File: src/rtl/pit_counter_n.sv
// One programmable down-counter channel with byte-serial access, BCD support
// and counter/status read-back latches.
module pit_counter_n #(
  parameter int WIDTH = 16
) (
  input  logic             clkinput,
  input  logic             ResetN,
  input  logic [7:0]       DataIn,
  output logic [7:0]       DataOut,
  output logic             DataOE,
  input  logic             WriteSignal,
  input  logic             ReadSignal,
  input  logic             gate,
  input  logic [5:0]       ControlWord,
  input  logic             ChgControlWord,
  input  logic             EnableCounterLatch,
  input  logic             EnableStatusLatch,
  output logic             out,
  output logic [WIDTH-1:0] CEoutput
);
  localparam int NB = WIDTH / 8;
  localparam int ND = WIDTH / 4;
  localparam logic [1:0]       LASTB = 2'(NB - 1);
  localparam logic [WIDTH-1:0] ONE   = WIDTH'(1);
  localparam logic [WIDTH-1:0] TWO   = WIDTH'(2);

  logic [5:0]       cw;
  logic [WIDTH-1:0] cr, ce, ol;
  logic [7:0]       sl;
  logic             nullcnt, run, ldpend, retrig, gate_q;
  logic             ol_vld, sl_vld;
  logic [1:0]       wptr, rptr;

  logic [2:0]       mode;
  logic [1:0]       rw;
  logic             bcd;
  logic [WIDTH-1:0] d1, d2, ldval, src;
  logic             rd_ol_final;

  // Modes 6/7 behave as 2/3.
  function automatic logic [2:0] eff_mode(input logic [2:0] m);
    eff_mode = (m[2:1] == 2'b11) ? {1'b0, m[1:0]} : m;
  endfunction

  function automatic logic [WIDTH-1:0] dec1(input logic [WIDTH-1:0] v, input logic b);
    logic [WIDTH-1:0] r;
    logic             brw;
    r   = v;
    brw = 1'b1;
    if (!b) begin
      r = v - ONE;
    end else begin
      for (int i = 0; i < ND; i++) begin
        if (brw) begin
          if (v[i*4 +: 4] == 4'd0) r[i*4 +: 4] = 4'd9;
          else begin
            r[i*4 +: 4] = v[i*4 +: 4] - 4'd1;
            brw = 1'b0;
          end
        end
      end
    end
    dec1 = r;
  endfunction

  always_comb begin
    mode  = eff_mode(cw[3:1]);
    rw    = cw[5:4];
    bcd   = cw[0];
    d1    = dec1(ce, bcd);
    d2    = dec1(d1, bcd);
    // Square wave counts an even value by 2; odd counts get one extra high clock.
    ldval = (mode == 3'd3) ? {cr[WIDTH-1:1], 1'b0} : cr;
  end

  always_comb begin
    src     = ol_vld ? ol : ce;
    DataOut = 8'h00;
    if (sl_vld) DataOut = sl;
    else begin
      case (rw)
        2'b01:   DataOut = src[7:0];
        2'b10:   DataOut = src[WIDTH-1 -: 8];
        2'b11:   DataOut = src[rptr*8 +: 8];
        default: DataOut = 8'h00;
      endcase
    end
  end

  assign rd_ol_final = ReadSignal && !sl_vld && (rw != 2'b11 || rptr == LASTB);
  assign DataOE      = ReadSignal;
  assign CEoutput    = ce;

  always_ff @(posedge clkinput or negedge ResetN) begin
    if (!ResetN) begin
      cw      <= 6'b110000;
      cr      <= '0;
      ce      <= '0;
      ol      <= '0;
      sl      <= '0;
      out     <= 1'b0;
      nullcnt <= 1'b1;
      run     <= 1'b0;
      ldpend  <= 1'b0;
      retrig  <= 1'b0;
      gate_q  <= 1'b0;
      ol_vld  <= 1'b0;
      sl_vld  <= 1'b0;
      wptr    <= '0;
      rptr    <= '0;
    end else begin
      gate_q <= gate;
      if (ChgControlWord) begin
        cw      <= ControlWord;
        ol_vld  <= 1'b0;
        sl_vld  <= 1'b0;
        wptr    <= '0;
        rptr    <= '0;
        nullcnt <= 1'b1;
        run     <= 1'b0;
        ldpend  <= 1'b0;
        retrig  <= 1'b0;
        out     <= (eff_mode(ControlWord[3:1]) != 3'd0);
      end else begin
        if (ldpend) begin
          ce      <= ldval;
          nullcnt <= 1'b0;
          run     <= 1'b1;
          ldpend  <= 1'b0;
          retrig  <= 1'b0;
          if (mode != 3'd0) out <= 1'b1;
        end else if (run) begin
          retrig <= gate && !gate_q && (mode == 3'd2 || mode == 3'd3);
          case (mode)
            3'd0: if (gate) begin
              ce <= d1;
              if (d1 == '0) out <= 1'b1;
            end
            3'd2: begin
              if (retrig) begin
                ce  <= cr;
                out <= 1'b1;
              end else if (!gate) out <= 1'b1;
              else if (!out) begin
                ce  <= cr;
                out <= 1'b1;
              end else begin
                ce <= d1;
                if (d1 == ONE) out <= 1'b0;
              end
            end
            3'd3: begin
              if (retrig) begin
                ce  <= ldval;
                out <= 1'b1;
              end else if (!gate) out <= 1'b1;
              else if (out) begin
                if ((ce == TWO && !cr[0]) || (ce == '0 && cr[0])) begin
                  out <= 1'b0;
                  ce  <= ldval;
                end else ce <= d2;
              end else begin
                if (ce == TWO) begin
                  out <= 1'b1;
                  ce  <= ldval;
                end else ce <= d2;
              end
            end
            3'd4: begin
              if (gate) ce <= d1;
              out <= !(gate && d1 == '0);
            end
            default: out <= 1'b1;
          endcase
        end

        // Count write; later assignments override the counting path.
        if (WriteSignal && rw != 2'b00) begin
          if (mode == 3'd0 && (rw != 2'b11 || wptr == 2'd0)) out <= 1'b0;
          case (rw)
            2'b01: begin
              cr     <= WIDTH'(DataIn);
              ldpend <= 1'b1;
            end
            2'b10: begin
              cr     <= WIDTH'(DataIn) << (WIDTH - 8);
              ldpend <= 1'b1;
            end
            default: begin
              cr[wptr*8 +: 8] <= DataIn;
              if (wptr == LASTB) begin
                wptr   <= '0;
                ldpend <= 1'b1;
              end else wptr <= wptr + 2'd1;
            end
          endcase
        end

        if (EnableCounterLatch && !ol_vld) begin
          ol     <= ce;
          ol_vld <= 1'b1;
        end else if (rd_ol_final) ol_vld <= 1'b0;

        if (EnableStatusLatch && !sl_vld) begin
          sl     <= {out, nullcnt, cw};
          sl_vld <= 1'b1;
        end else if (ReadSignal && sl_vld) sl_vld <= 1'b0;

        if (ReadSignal && !sl_vld && rw == 2'b11)
          rptr <= (rptr == LASTB) ? 2'd0 : rptr + 2'd1;
      end
    end
  end
endmodule
File: config.mk
export PLATFORM = ihp-sg13g2
export DESIGN_NAME = pit_counter_n
export DESIGN_NICKNAME = d
export VERILOG_FILES = /design/src/rtl/pit_counter_n.sv
export SDC_FILE = /design/constraint.sdc
export NUM_CORES = 1
export LEC_CHECK = 0
export ABC_AREA = 1
export BUFFER_PORTS_ARGS = -buffer_cell sg13g2_buf_2
export CORE_MARGIN = 30
export CORE_UTILIZATION = 60
export DETAILED_ROUTE_END_ITERATION = 7
export GPL_ROUTABILITY_DRIVEN = 0
export PLACE_DENSITY = 0.82
export SYNTH_ARGS = -nofsm -noshare
export SYNTH_HDL_FRONTEND = slang
export SYNTH_SLANG_ARGS = --single-unit
File: constraint.sdc
create_clock -name clkinput -period 1.9 [get_ports clkinput]
set_input_delay 0.19 -clock clkinput [delete_from_list [all_inputs] [get_ports clkinput]]
set_output_delay 0.19 -clock clkinput [all_outputs]
set_load 0.1 [all_outputs]
**Word-level counts from Yosys, hierarchy flattened**

Index checks and enable logic that the tools add are counted.

- Logic and storage cells: 195
- Flip-flop bits (word level): 74
- Output and inout bits: 26

- Equal/unequal tests: 17
- Reductions and logical operators: 52
- Bitwise logic cells: 1
- Multiplexer cells: 94
- Add/sub/neg operators: 13
- Shift-type cells: 3

Operators with widths:

| cell | number |
|---|---|
| two-way mux 16 bit | 14 |
| two-way mux 4 bit | 14 |
| two-way mux 1 bit | 51 |
| one-hot mux 16 bit (3 select lines) | 1 |
| negator 5 -> 34 bit | 1 |
| variable shift 8 x 34 -> 16 bit (first input constant) | 1 |
| variable part select 8 x 34 -> 16 bit | 1 |
| zero test 16 bit | 2 |
| zero test 4 bit | 8 |
| one-hot mux 16 bit (2 select lines) | 1 |
| subtractor 16 x 1 -> 16 bit (second input constant) | 2 |
| subtractor 4 x 1 -> 4 bit (second input constant) | 8 |
| one-hot mux 8 bit (3 select lines) | 1 |
| bitwise mux 16 bit | 1 |
| == test 16 x 1 -> 1 bit (second input constant) | 1 |
| == test 16 x 2 -> 1 bit (second input constant) | 1 |
| variable part select 16 x 6 -> 8 bit | 1 |
| nonzero test 3 bit | 5 |
| two-way mux 2 bit | 7 |
| logical AND 1 bit | 13 |
| nonzero test 2 bit | 5 |
| == test 2 bit (second input constant) | 4 |
| two-way mux 8 bit | 1 |
| inequality test 4 bit (second input constant) | 2 |
| 18 further kinds | 34 |

**Depth between registers and ports, before layout**

Gate-level depths: netlist (run 1).

- Word-level depth: 25
- Gate-level depth with buffers: 20

==> results of run 1 <==
## state kept, by name, summed over array words and instances, names as in the netlist, 2 cells and up
register / flops
CEoutput: 16
cr: 16
ol: 16
sl: 8
cw: 6
rptr: 2
wptr: 2
## logic make-up after synthesis
kind of cell	after synthesis	share of synthesized area
compound gates	197	0.217
flops	74	0.416
simple gates	286	0.264
buf+inv	110	0.0963
xor+xnor	4	0.00666
## routing by layer
metal	vias to the layer above	GRT usage
Metal3	299	0.128
Metal2	2374	0.210
Metal4	4	0.00254
Metal1	2530	-
Metal5	-	0
## through the flow
stage / hold slack [ns] / power [W] / setup WS, ns / util / instances
2_1_floorplan: 0.222 / 0.00494 / 0.00594 / - / 671
3_3_place_gp: 0.275 / 0.00551 / 0.159 / 0.654 / 746
3_5_place_dp: 0.273 / 0.00558 / 0.0318 / 0.654 / 746
4_1_cts: 0.0121 / 0.00675 / 0.00608 / 0.692 / 781
5_1_grt: 0.00262 / 0.00719 / -0.0985 / 0.702 / 795
6_report: 0.0243 / 0.00685 / 0.0368 / 0.702 / 795
## placed cells by master, fill, tap and decap left out, drive strengths merged
cell type / netlist / layout
a21o: 3 / 3
a21oi: 66 / 66
a221oi: 13 / 13
a22oi: 12 / 12
and2: 2 / 2
buf: 33 / 148
dfrbpq: 74 / 74
dlygate4sd3: 0 / 3
inv: 77 / 83
nand2: 166 / 166
nand2b: 6 / 6
nand3: 35 / 35
nand3b: 1 / 1
nand4: 3 / 3
nor2: 53 / 53
nor2b: 8 / 8
nor3: 10 / 10
nor4: 1 / 1
o21ai: 103 / 103
or4: 1 / 1
xnor2: 3 / 3
xor2: 1 / 1
## cell type report
| cell class | count | area share |
|---|---|---|
| clock inverters | 6 | 0.00331 |
| clock buffers | 26 | 0.0463 |
| multi-input cells | 487 | 0.433 |
| inverters | 77 | 0.0446 |
| flip-flops and latches | 74 | 0.368 |
| repair buffers | 125 | 0.105 |
## power by group through the flow
stage	logic [W]	registers, W	clock network [W]
detailed placement	0.00269	0.00289	0
floorplan	0.00161	0.00333	0
global placement	0.00264	0.00287	0
global route	0.00304	0.00290	0.00124
CTS	0.00271	0.00287	0.00117
finish	0.00282	0.00288	0.00116
## worst max-delay path, stage by stage (launching register included)
cell      delay (ns)
dfrbpq_2        0.20
inv_2           0.05
nand2_2         0.06
nor2_2          0.12
buf_1           0.10
buf_1           0.06
nand3_1         0.13
nand2_1         0.06
nand2_1         0.06
nand2_1         0.06
nand3_1         0.12
nor2b_2         0.09
nand3_1         0.17
nor2_2          0.14
nor2b_2         0.05
nor3_2          0.08
nand2_2         0.06
nand2_1         0.04
o21ai_1         0.06
## what timing repair did
item / 4_1_cts / 5_1_grt
hold buffers: 3 / 0
pin swaps: 1 / 6
endpoints found under the hold margin: 3 / 0
setup buffers: 0 / 14
cloned: 0 / 0
gates resized for setup: 0 / 13
endpoints found under the setup margin: 1 / 15
## how the worst min path moves through the flow
stage,endpoint,slack (ns),from
detailed placement,sl[6]$_DFFE_PN0P_,0.27,nullcnt$_DFFE_PN1P_
global route,cw[0]$_DFFE_PN0P_,0.003,ControlWord[0]
floorplan,gate_q$_DFF_PN0_,0.22,gate
finish,cw[0]$_DFFE_PN0P_,0.02,ControlWord[0]
CTS,cw[0]$_DFFE_PN0P_,0.01,ControlWord[0]
global placement,wptr[1]$_DFFE_PN0P_,0.28,wptr[1]$_DFFE_PN0P_
==> impl_metrics.yaml, run 1 <==
die:
  core-area_um2: 14100
  std_cell_rows: 31
  die-area_um2: 32600
  start_util: 0.620
  die_w_um: 181
  ios: 48
  die_y_um: 181
  n_tap_cell: 0
hold_path:
  worstHoldPathCells: 3
  hold_class: "primary input to register"
routing:
  drc: 0
  drt_iter0_markers: 417
  vias_per_cell: 6.55
  dr.pass1.iters: 5
  wl_metal2_um: 9970
  routed.top_layer: "Metal5"
  wl_metal4_um: 1660
  routed_wl_um: 20700
  dr_wl_metal3_um: 9040
  vias: 5207
  wire_per_inst_um: 26.0
  ant_nets: 0
timing:
  final.setup.tns_ns: 0
  finalMaxSlewViolations: 0
  drv_fanout: 1
  relSlewSlack: 0.826
  fin_crit_sh: 0.981
  finalClockSkew_ns: 0.00793
  worst_pin_slew_ns: 0.437
  setup_viol: 0
  finalHoldViolations: 0
  max_freq_ghz: 0.537
  min_period_ns: 1.86
layout:
  fillers: 707
  multi_input_area_um2: 4280
  finalInstanceArea_um2: 9880
  seq_area_um2: 3630
  fin_nets: 804
  final_layout_size_suffix_gt1_frac: 0.138
  syn_to_final_growth_pct: 13.3
  antennaDiodeCount: 0
placement:
  dpl_cell_area_um2: 9190
  dp_hpwl_um: 16400
  io_buffers: 47
clock_network:
  clock_sinks: 74
  cts_tree: "built"
  clk_pin_slew_ns: 0.04
  clk_latency_ns: 0.34
  h-tree-depth: 4
  cts_root_buf: "buf_4"
  numCtsBuffers: 17
  clockBufferDepth: 2
pwr:
  switching_share: 0.392
  leakage_nw: 312
  power_density_nw_per_um2: 694
  power_frac_seq: 0.420
  ir_drop_mv: 9.14
  pwr-share-comb: 0.411
  clockPowerShare: 0.169
  power_switching_w: 0.00269
  p_int_w: 0.00417
setup_path:
  cp-start-kind: "register"
  crit_required_ns: 2.12
  crit_start: "CEoutput[6]$_DFFE_PN0P_"
  cp-end-kind: "register"
  worstPathArrival_ns: 2.08
  path_max_fanout: 5
  r2r_setup_slack_ns: 0.04
  reg2reg_depth: 18
  endpoint: "out$_DFF_PN0_"
  r2r_start: "CEoutput[6]$_DFFE_PN0P_"
  regToRegEndpoint: "out$_DFF_PN0_"
  crit_type: "register to register"
logic_synthesis:
  syn_inst: 671
  synth-main-ff-cell: "dfrbpq_1"
  synth-seq-area-share: 0.416
  yosys-top-cells-area: "dfrbpq_1 (42%), nand2_1 (13%), o21ai_1 (11%)"
  syn_area_um2: 8720
  ys_ff_latch: 74
  syn_nets: 693
  yosys.area.top_type: "dfrbpq_1"
  avgSynthCellArea_um2: 13.0
  post-synth-top-count-cell: "nand2_1"
  netlist.area_leader.share: 0.416
  synthTopCellsByCount: "nand2_1 (156), o21ai_1 (103), dfrbpq_1 (74), inv_1 (70), a21oi_1 (65)"
  ys_warn_count: 1
  synth_cell_types: 31
outcome:
  violations: "max-fanout violations"
  outcome: "finished, violations left"
grt:
  grt_start_max_net_pins: 17
  grt_pass1_vias: 4791
  antenna_found_initial: 0
  track_usage: 0.0829
  grt_pass1_wl_um: 31500
  gr-total-overflow: 0
job:
  maxCapViolCount: 0
Note: power is estimated with default switching activity, not from simulation.
==> inputs of run 2 (changes only) <==
--- a/config.mk
+++ b/config.mk
@@ -5,13 +5,12 @@
 export SDC_FILE = /design/constraint.sdc
 export NUM_CORES = 1
 export LEC_CHECK = 0
-export ABC_AREA = 1
 export BUFFER_PORTS_ARGS = -buffer_cell sg13g2_buf_2
 export CORE_MARGIN = 30
-export CORE_UTILIZATION = 60
+export CORE_UTILIZATION = 50
 export DETAILED_ROUTE_END_ITERATION = 7
 export GPL_ROUTABILITY_DRIVEN = 0
-export PLACE_DENSITY = 0.82
+export PLACE_DENSITY = 0.7
 export SYNTH_ARGS = -nofsm -noshare
 export SYNTH_HDL_FRONTEND = slang
 export SYNTH_SLANG_ARGS = --single-unit
==> impl_metrics.yaml, run 2 <==
logic_synthesis:
  synth-seq-area-share: 0.415
  ys_warn_count: 1
  syn_inst: 589
  synth-main-ff-cell: "dfrbpq_1"
  syn_area_um2: 8740
  avgSynthCellArea_um2: 14.8
  syn_nets: 611
  netlist.area_leader.share: 0.415
  synth_cell_types: 34
  synthTopCellsByCount: "dfrbpq_1 (74), o21ai_1 (59), nand2_1 (49), inv_1 (48), buf_1 (41)"
  yosys.area.top_type: "dfrbpq_1"
  ys_ff_latch: 74
  yosys-top-cells-area: "dfrbpq_1 (41%), mux2_1 (7.7%), o21ai_1 (6.1%)"
  post-synth-top-count-cell: "dfrbpq_1"
grt:
  track_usage: 0.0766
  grt_pass1_vias: 4719
  antenna_found_initial: 0
  gr-total-overflow: 0
  grt_pass1_wl_um: 32100
  grt_start_max_net_pins: 17
timing:
  setup_viol: 0
  drv_fanout: 1
  hold_ws_ns: 0.0247
  worst_pin_slew_ns: 0.440
  finalMaxSlewViolations: 0
  min_period_ns: 1.80
  final.setup.tns_ns: 0
  finalClockSkew_ns: 0.00559
  relSlewSlack: 0.825
  rsz0062_at_grt: "no"
  finalHoldViolations: 0
  fin_crit_sh: 0.949
  max_freq_ghz: 0.555
clock_network:
  clockBufferDepth: 2
  h-tree-depth: 4
  clk_latency_ns: 0.34
  cts_root_buf: "buf_4"
  numCtsBuffers: 17
  clk_pin_slew_ns: 0.04
  cts_tree: "built"
  clock_sinks: 74
die:
  die-area_um2: 37000
  core-area_um2: 16900
  start_util: 0.517
  ios: 48
  std_cell_rows: 34
  n_tap_cell: 0
  die_w_um: 192
  die_y_um: 192
placement:
  dp_hpwl_um: 16800
  dpl_cell_area_um2: 9200
  dpl.cell_count: 652
  io_buffers: 47
layout:
  antennaDiodeCount: 0
  final_layout_size_suffix_gt1_frac: 0.106
  fin_nets: 696
  finalInstanceArea_um2: 9680
  stdcell_count: 678
  syn_to_final_growth_pct: 10.8
  final_cell_mix: "dfrbpq_1 (74), buf_1 (68), o21ai_1 (59)"
  mostFrequentLayoutCell: "dfrbpq_1"
setup_path:
  crit_required_ns: 2.09
  path_max_fanout: 8
  crit_type: "register to register"
  worstPathArrival_ns: 1.99
  r2r_setup_slack_ns: 0.1
  cp-end-kind: "register"
  cp-start-kind: "register"
pwr:
  total_power_w: 0.00630
  ir_drop_mv: 10.4
  power_density_nw_per_um2: 651
  leakage_nw: 497
routing:
  drc: 0
  dr.pass1.iters: 6
  ant_nets: 0
  vias_per_cell: 7.08
  drt_iter0_markers: 307
  wire_per_inst_um: 31.2
  routed_wl_um: 21100
  vias: 4803
job:
  maxCapViolCount: 0
outcome:
  outcome: "finished, violations left"
  violations: "max-fanout violations"
hold_path:
  hold_class: "primary input to register"
-- run 2: cell count changes in the layout (fill, tap and decap cells not counted), sizes merged, moves of 10 or more --
cell and change:
nor3 +13, nand2 -116, nand2b +14, a21oi -25, a22oi +10, inv -29, o21ai -44, nand3 -22
buf -16, mux2 +37, nor2 -19, and2 +15, a221oi +10
-- run 2: metrics by stage --
| stage | utilization | setup WS (ns) |
|---|---|---|
| final | 0.573 | 0.0974 |
| after global routing | 0.573 | 0.00933 |
| after CTS | 0.572 | 0.0735 |
| after detailed placement | 0.544 | 0.177 |
| after global placement | 0.544 | 0.194 |
| after floorplan | - | 0.000838 |
-- run 2: kinds of logic (layout without fill, tap and decap cells) --
logic type | after synthesis | in the layout | share of synthesized area
AO/OA/AOI/OAI | 153 | 153 | 0.182
XOR/XNOR | 15 | 15 | 0.0249
buffers and inverters | 100 | 189 | 0.0824
flip-flops | 74 | 74 | 0.415
multiplexers | 37 | 37 | 0.0768
AND/OR/NAND/NOR | 210 | 210 | 0.219
-- run 2: final cells by class --
cell class              instances  area (um^2)
fillers                       960         7220
repair buffers                118          974
multi-input cells             415         4400
flip-flops and latches         74         3630
inverters                      48          261
clock buffers                  17          392
clock inverters                 6         32.7
-- run 2: worst paths after layout --
| path | startpoint | endpoint | depth (start not counted) |
|---|---|---|---|
| setup / recovery | CEoutput[12]$_DFFE_PN0P_ | CEoutput[15]$_DFFE_PN0P_ | 6 |
| hold / removal | ControlWord[1] | cw[1]$_DFFE_PN0P_ | 3 |
| setup reg to reg | CEoutput[12]$_DFFE_PN0P_ | CEoutput[15]$_DFFE_PN0P_ | 6 |
| hold reg to reg | nullcnt$_DFFE_PN1P_ | sl[6]$_DFFE_PN0P_ | 1 |
| max in group asynchronous | ResetN | ol[7]$_DFFE_PN0P_ | 3 |
| min in group asynchronous | ResetN | wptr[1]$_DFFE_PN0P_ | 1 |
-- run 2: repair_timing --
action	CTS	global route
setup buffers	0	0
hold endpoints to repair	3	0
hold buffers	3	0
setup endpoints to repair	0	1
resized for setup	0	1
-- run 2: report_power, final --
group | internal [W] | switching [W]
combinational | 0.000722 | 0.00157
sequential | 0.00264 | 0.000276
clock | 0.000644 | 0.000448
-- run 2: worst max-delay path: stages, from the launching register on --
cell	delay, ns
dfrbpq_1	0.26
nor4_2	0.27
and3_1	0.28
nand3b_1	0.30
a21oi_2	0.27
o21ai_1	0.12
a221oi_1	0.15
-- run 2: routing by layer --
| layer | wire (um) | GRT usage | share of wire |
|---|---|---|---|
| Metal5 | 63 | 0 | 0.0030 |
| Metal4 | 1350 | 0.00205 | 0.064 |
| Metal3 | 9720 | 0.127 | 0.46 |
| Metal2 | 9990 | 0.183 | 0.47 |
==> inputs of run 3 (changes only) <==
==> constraint.sdc (replaced) <==
create_clock -name clkinput -period 1.9 [get_ports clkinput]
set_input_delay 0.19 -clock clkinput [delete_from_list [all_inputs] [get_ports clkinput]]
set_output_delay 0.19 -clock clkinput [all_outputs]
set_load 0.005 [all_outputs]
==> impl_metrics.yaml, run 3 (synthesized netlist as in run 2, its figures left out) <==
clock_network:
  numCtsBuffers: 17
  cts_tree: "built"
  hold_buffers: 3
  clockBufferDepth: 2
  clk_latency_ns: 0.34
  cts_resized: 0
  clk_pin_slew_ns: 0.04
  postCtsSetupRepairBufs: 0
  h-tree-depth: 4
  cts_root_buf: "buf_4"
  clock_sinks: 74
layout:
  final_cell_mix: "dfrbpq_1 (74), buf_1 (61), o21ai_1 (59)"
  mostFrequentLayoutCell: "dfrbpq_1"
  syn_to_final_growth_pct: 10.8
  final_layout_size_suffix_gt1_frac: 0.111
  antennaDiodeCount: 0
  fin_nets: 693
timing:
  fin_crit_sh: 0.883
  finalMaxSlewViolations: 0
  rsz0062_at_grt: "no"
  worst_pin_slew_ns: 0.386
  final.setup.worst_slack_ns: 0.222
  finalHoldViolations: 0
  drv_fanout: 1
  finalClockSkew_ns: 0.00682
  setup_viol: 0
  max_freq_ghz: 0.596
  relSlewSlack: 0.846
  min_period_ns: 1.68
  final.setup.tns_ns: 0
routing:
  vias: 4733
  wire_per_inst_um: 31.1
  drc: 0
  vias_per_cell: 7.01
  routed_wl_um: 21000
  dr.pass1.iters: 5
  dr_wl_metal3_um: 9630
  wl_metal2_um: 9860
  ant_nets: 0
  wl_metal4_um: 1400
  drt_iter0_markers: 295
setup_path:
  worstPathArrival_ns: 1.49
  cp-end-kind: "output port"
  cp-start-kind: "register"
  crit_required_ns: 1.71
  crit_type: "register to output port"
  path_max_fanout: 8
grt:
  gr-total-overflow: 0
  grt_start_max_net_pins: 17
  grt_pass1_wl_um: 32000
  track_usage: 0.0768
  grt_pass1_vias: 4653
  antenna_found_initial: 0
placement:
  io_buffers: 47
  dp_slack_ns: 0.310
  dp_hpwl_um: 16700
die:
  core-area_um2: 16900
  die_w_um: 192
  n_tap_cell: 0
  die_y_um: 192
  die-area_um2: 37000
  ios: 48
  std_cell_rows: 34
  start_util: 0.517
pwr:
  pwr-share-comb: 0.296
  power_switching_w: 0.00167
  power_frac_seq: 0.512
  switching_share: 0.295
  leakage_nw: 502
  clockPowerShare: 0.193
  ir_drop_mv: 4.71
  p_int_w: 0.00400
  power_density_nw_per_um2: 586
outcome:
  violations: "max-fanout violations"
  outcome: "finished, violations left"
hold_path:
  hold_class: "primary input to register"
job:
  maxCapViolCount: 0
-- run 3: cell types whose count changed in the layout (fill, tap and decap cells not counted) --
cell / delta
buf_2: +3
buf_8: +1
dlygate4sd3_1: +1
buf_1: -7
buf_4: -1
-- run 3: path summary, 6_finish.rpt --
kind                                              start                 endpoint  slack (ns)  depth (start not counted)
worst max-delay path                  cw[4]$_DFFE_PN1P_               DataOut[4]        0.22                          5
worst min-delay path                     ControlWord[2]        cw[2]$_DFFE_PN0P_        0.03                          3
worst max register to register  CEoutput[8]$_DFFE_PN0P_  CEoutput[6]$_DFFE_PN0P_        0.25                          6
worst min register to register      nullcnt$_DFFE_PN1P_        sl[6]$_DFFE_PN0P_        0.27                          1
max in group asynchronous                        ResetN      rptr[0]$_DFFE_PN0P_        1.20                          4
min in group asynchronous                        ResetN        cw[0]$_DFFE_PN0P_        0.06                          1
-- run 3: power by group through the flow --
stage | clock [W] | combinational, W | sequential (W)
floorplan | 0 | 0.00121 | 0.00278
global placement | 0 | 0.00163 | 0.00291
detailed placement | 0 | 0.00165 | 0.00292
CTS | 0.00111 | 0.00166 | 0.00290
global route | 0.00116 | 0.00183 | 0.00294
finish | 0.00109 | 0.00168 | 0.00290
-- run 3: worst max-delay path: stages, from the launching register on --
cell and delay, ns:
dfrbpq_1 0.28, inv_1 0.15, a21oi_1 0.31, a221oi_1 0.18, a21oi_1 0.12, buf_2 0.10
-- run 3: cell type report --
| type | instances | area [um^2] |
|---|---|---|
| clock buffers | 17 | 392 |
| clock inverters | 6 | 32.7 |
| fillers | 922 | 7220 |
| inverters | 48 | 261 |
| multi-input cells | 415 | 4400 |
| flip-flops and latches | 74 | 3630 |
| repair buffers | 115 | 976 |
-- run 3: metal layers --
layer   global-route usage  vias to the layer above  part of all wire
Metal4             0.00133                       13             0.067
Metal3               0.126                      237              0.46
Metal2               0.187                     2198              0.47
Metal1                   -                     2285                 -
Metal5                   0                        -            0.0051
-- run 3: metrics by stage --
step	hold slack (ns)	util	std cells	area, um^2	power, W
3_3_place_gp	0.269	0.544	648	9190	0.00454
4_1_cts	0.0106	0.572	674	9670	0.00567
5_1_grt	0.00250	0.573	675	9680	0.00594
2_1_floorplan	0.222	-	589	8740	0.00399
3_5_place_dp	0.268	0.544	648	9190	0.00457
6_report	0.0306	0.573	675	9680	0.00567
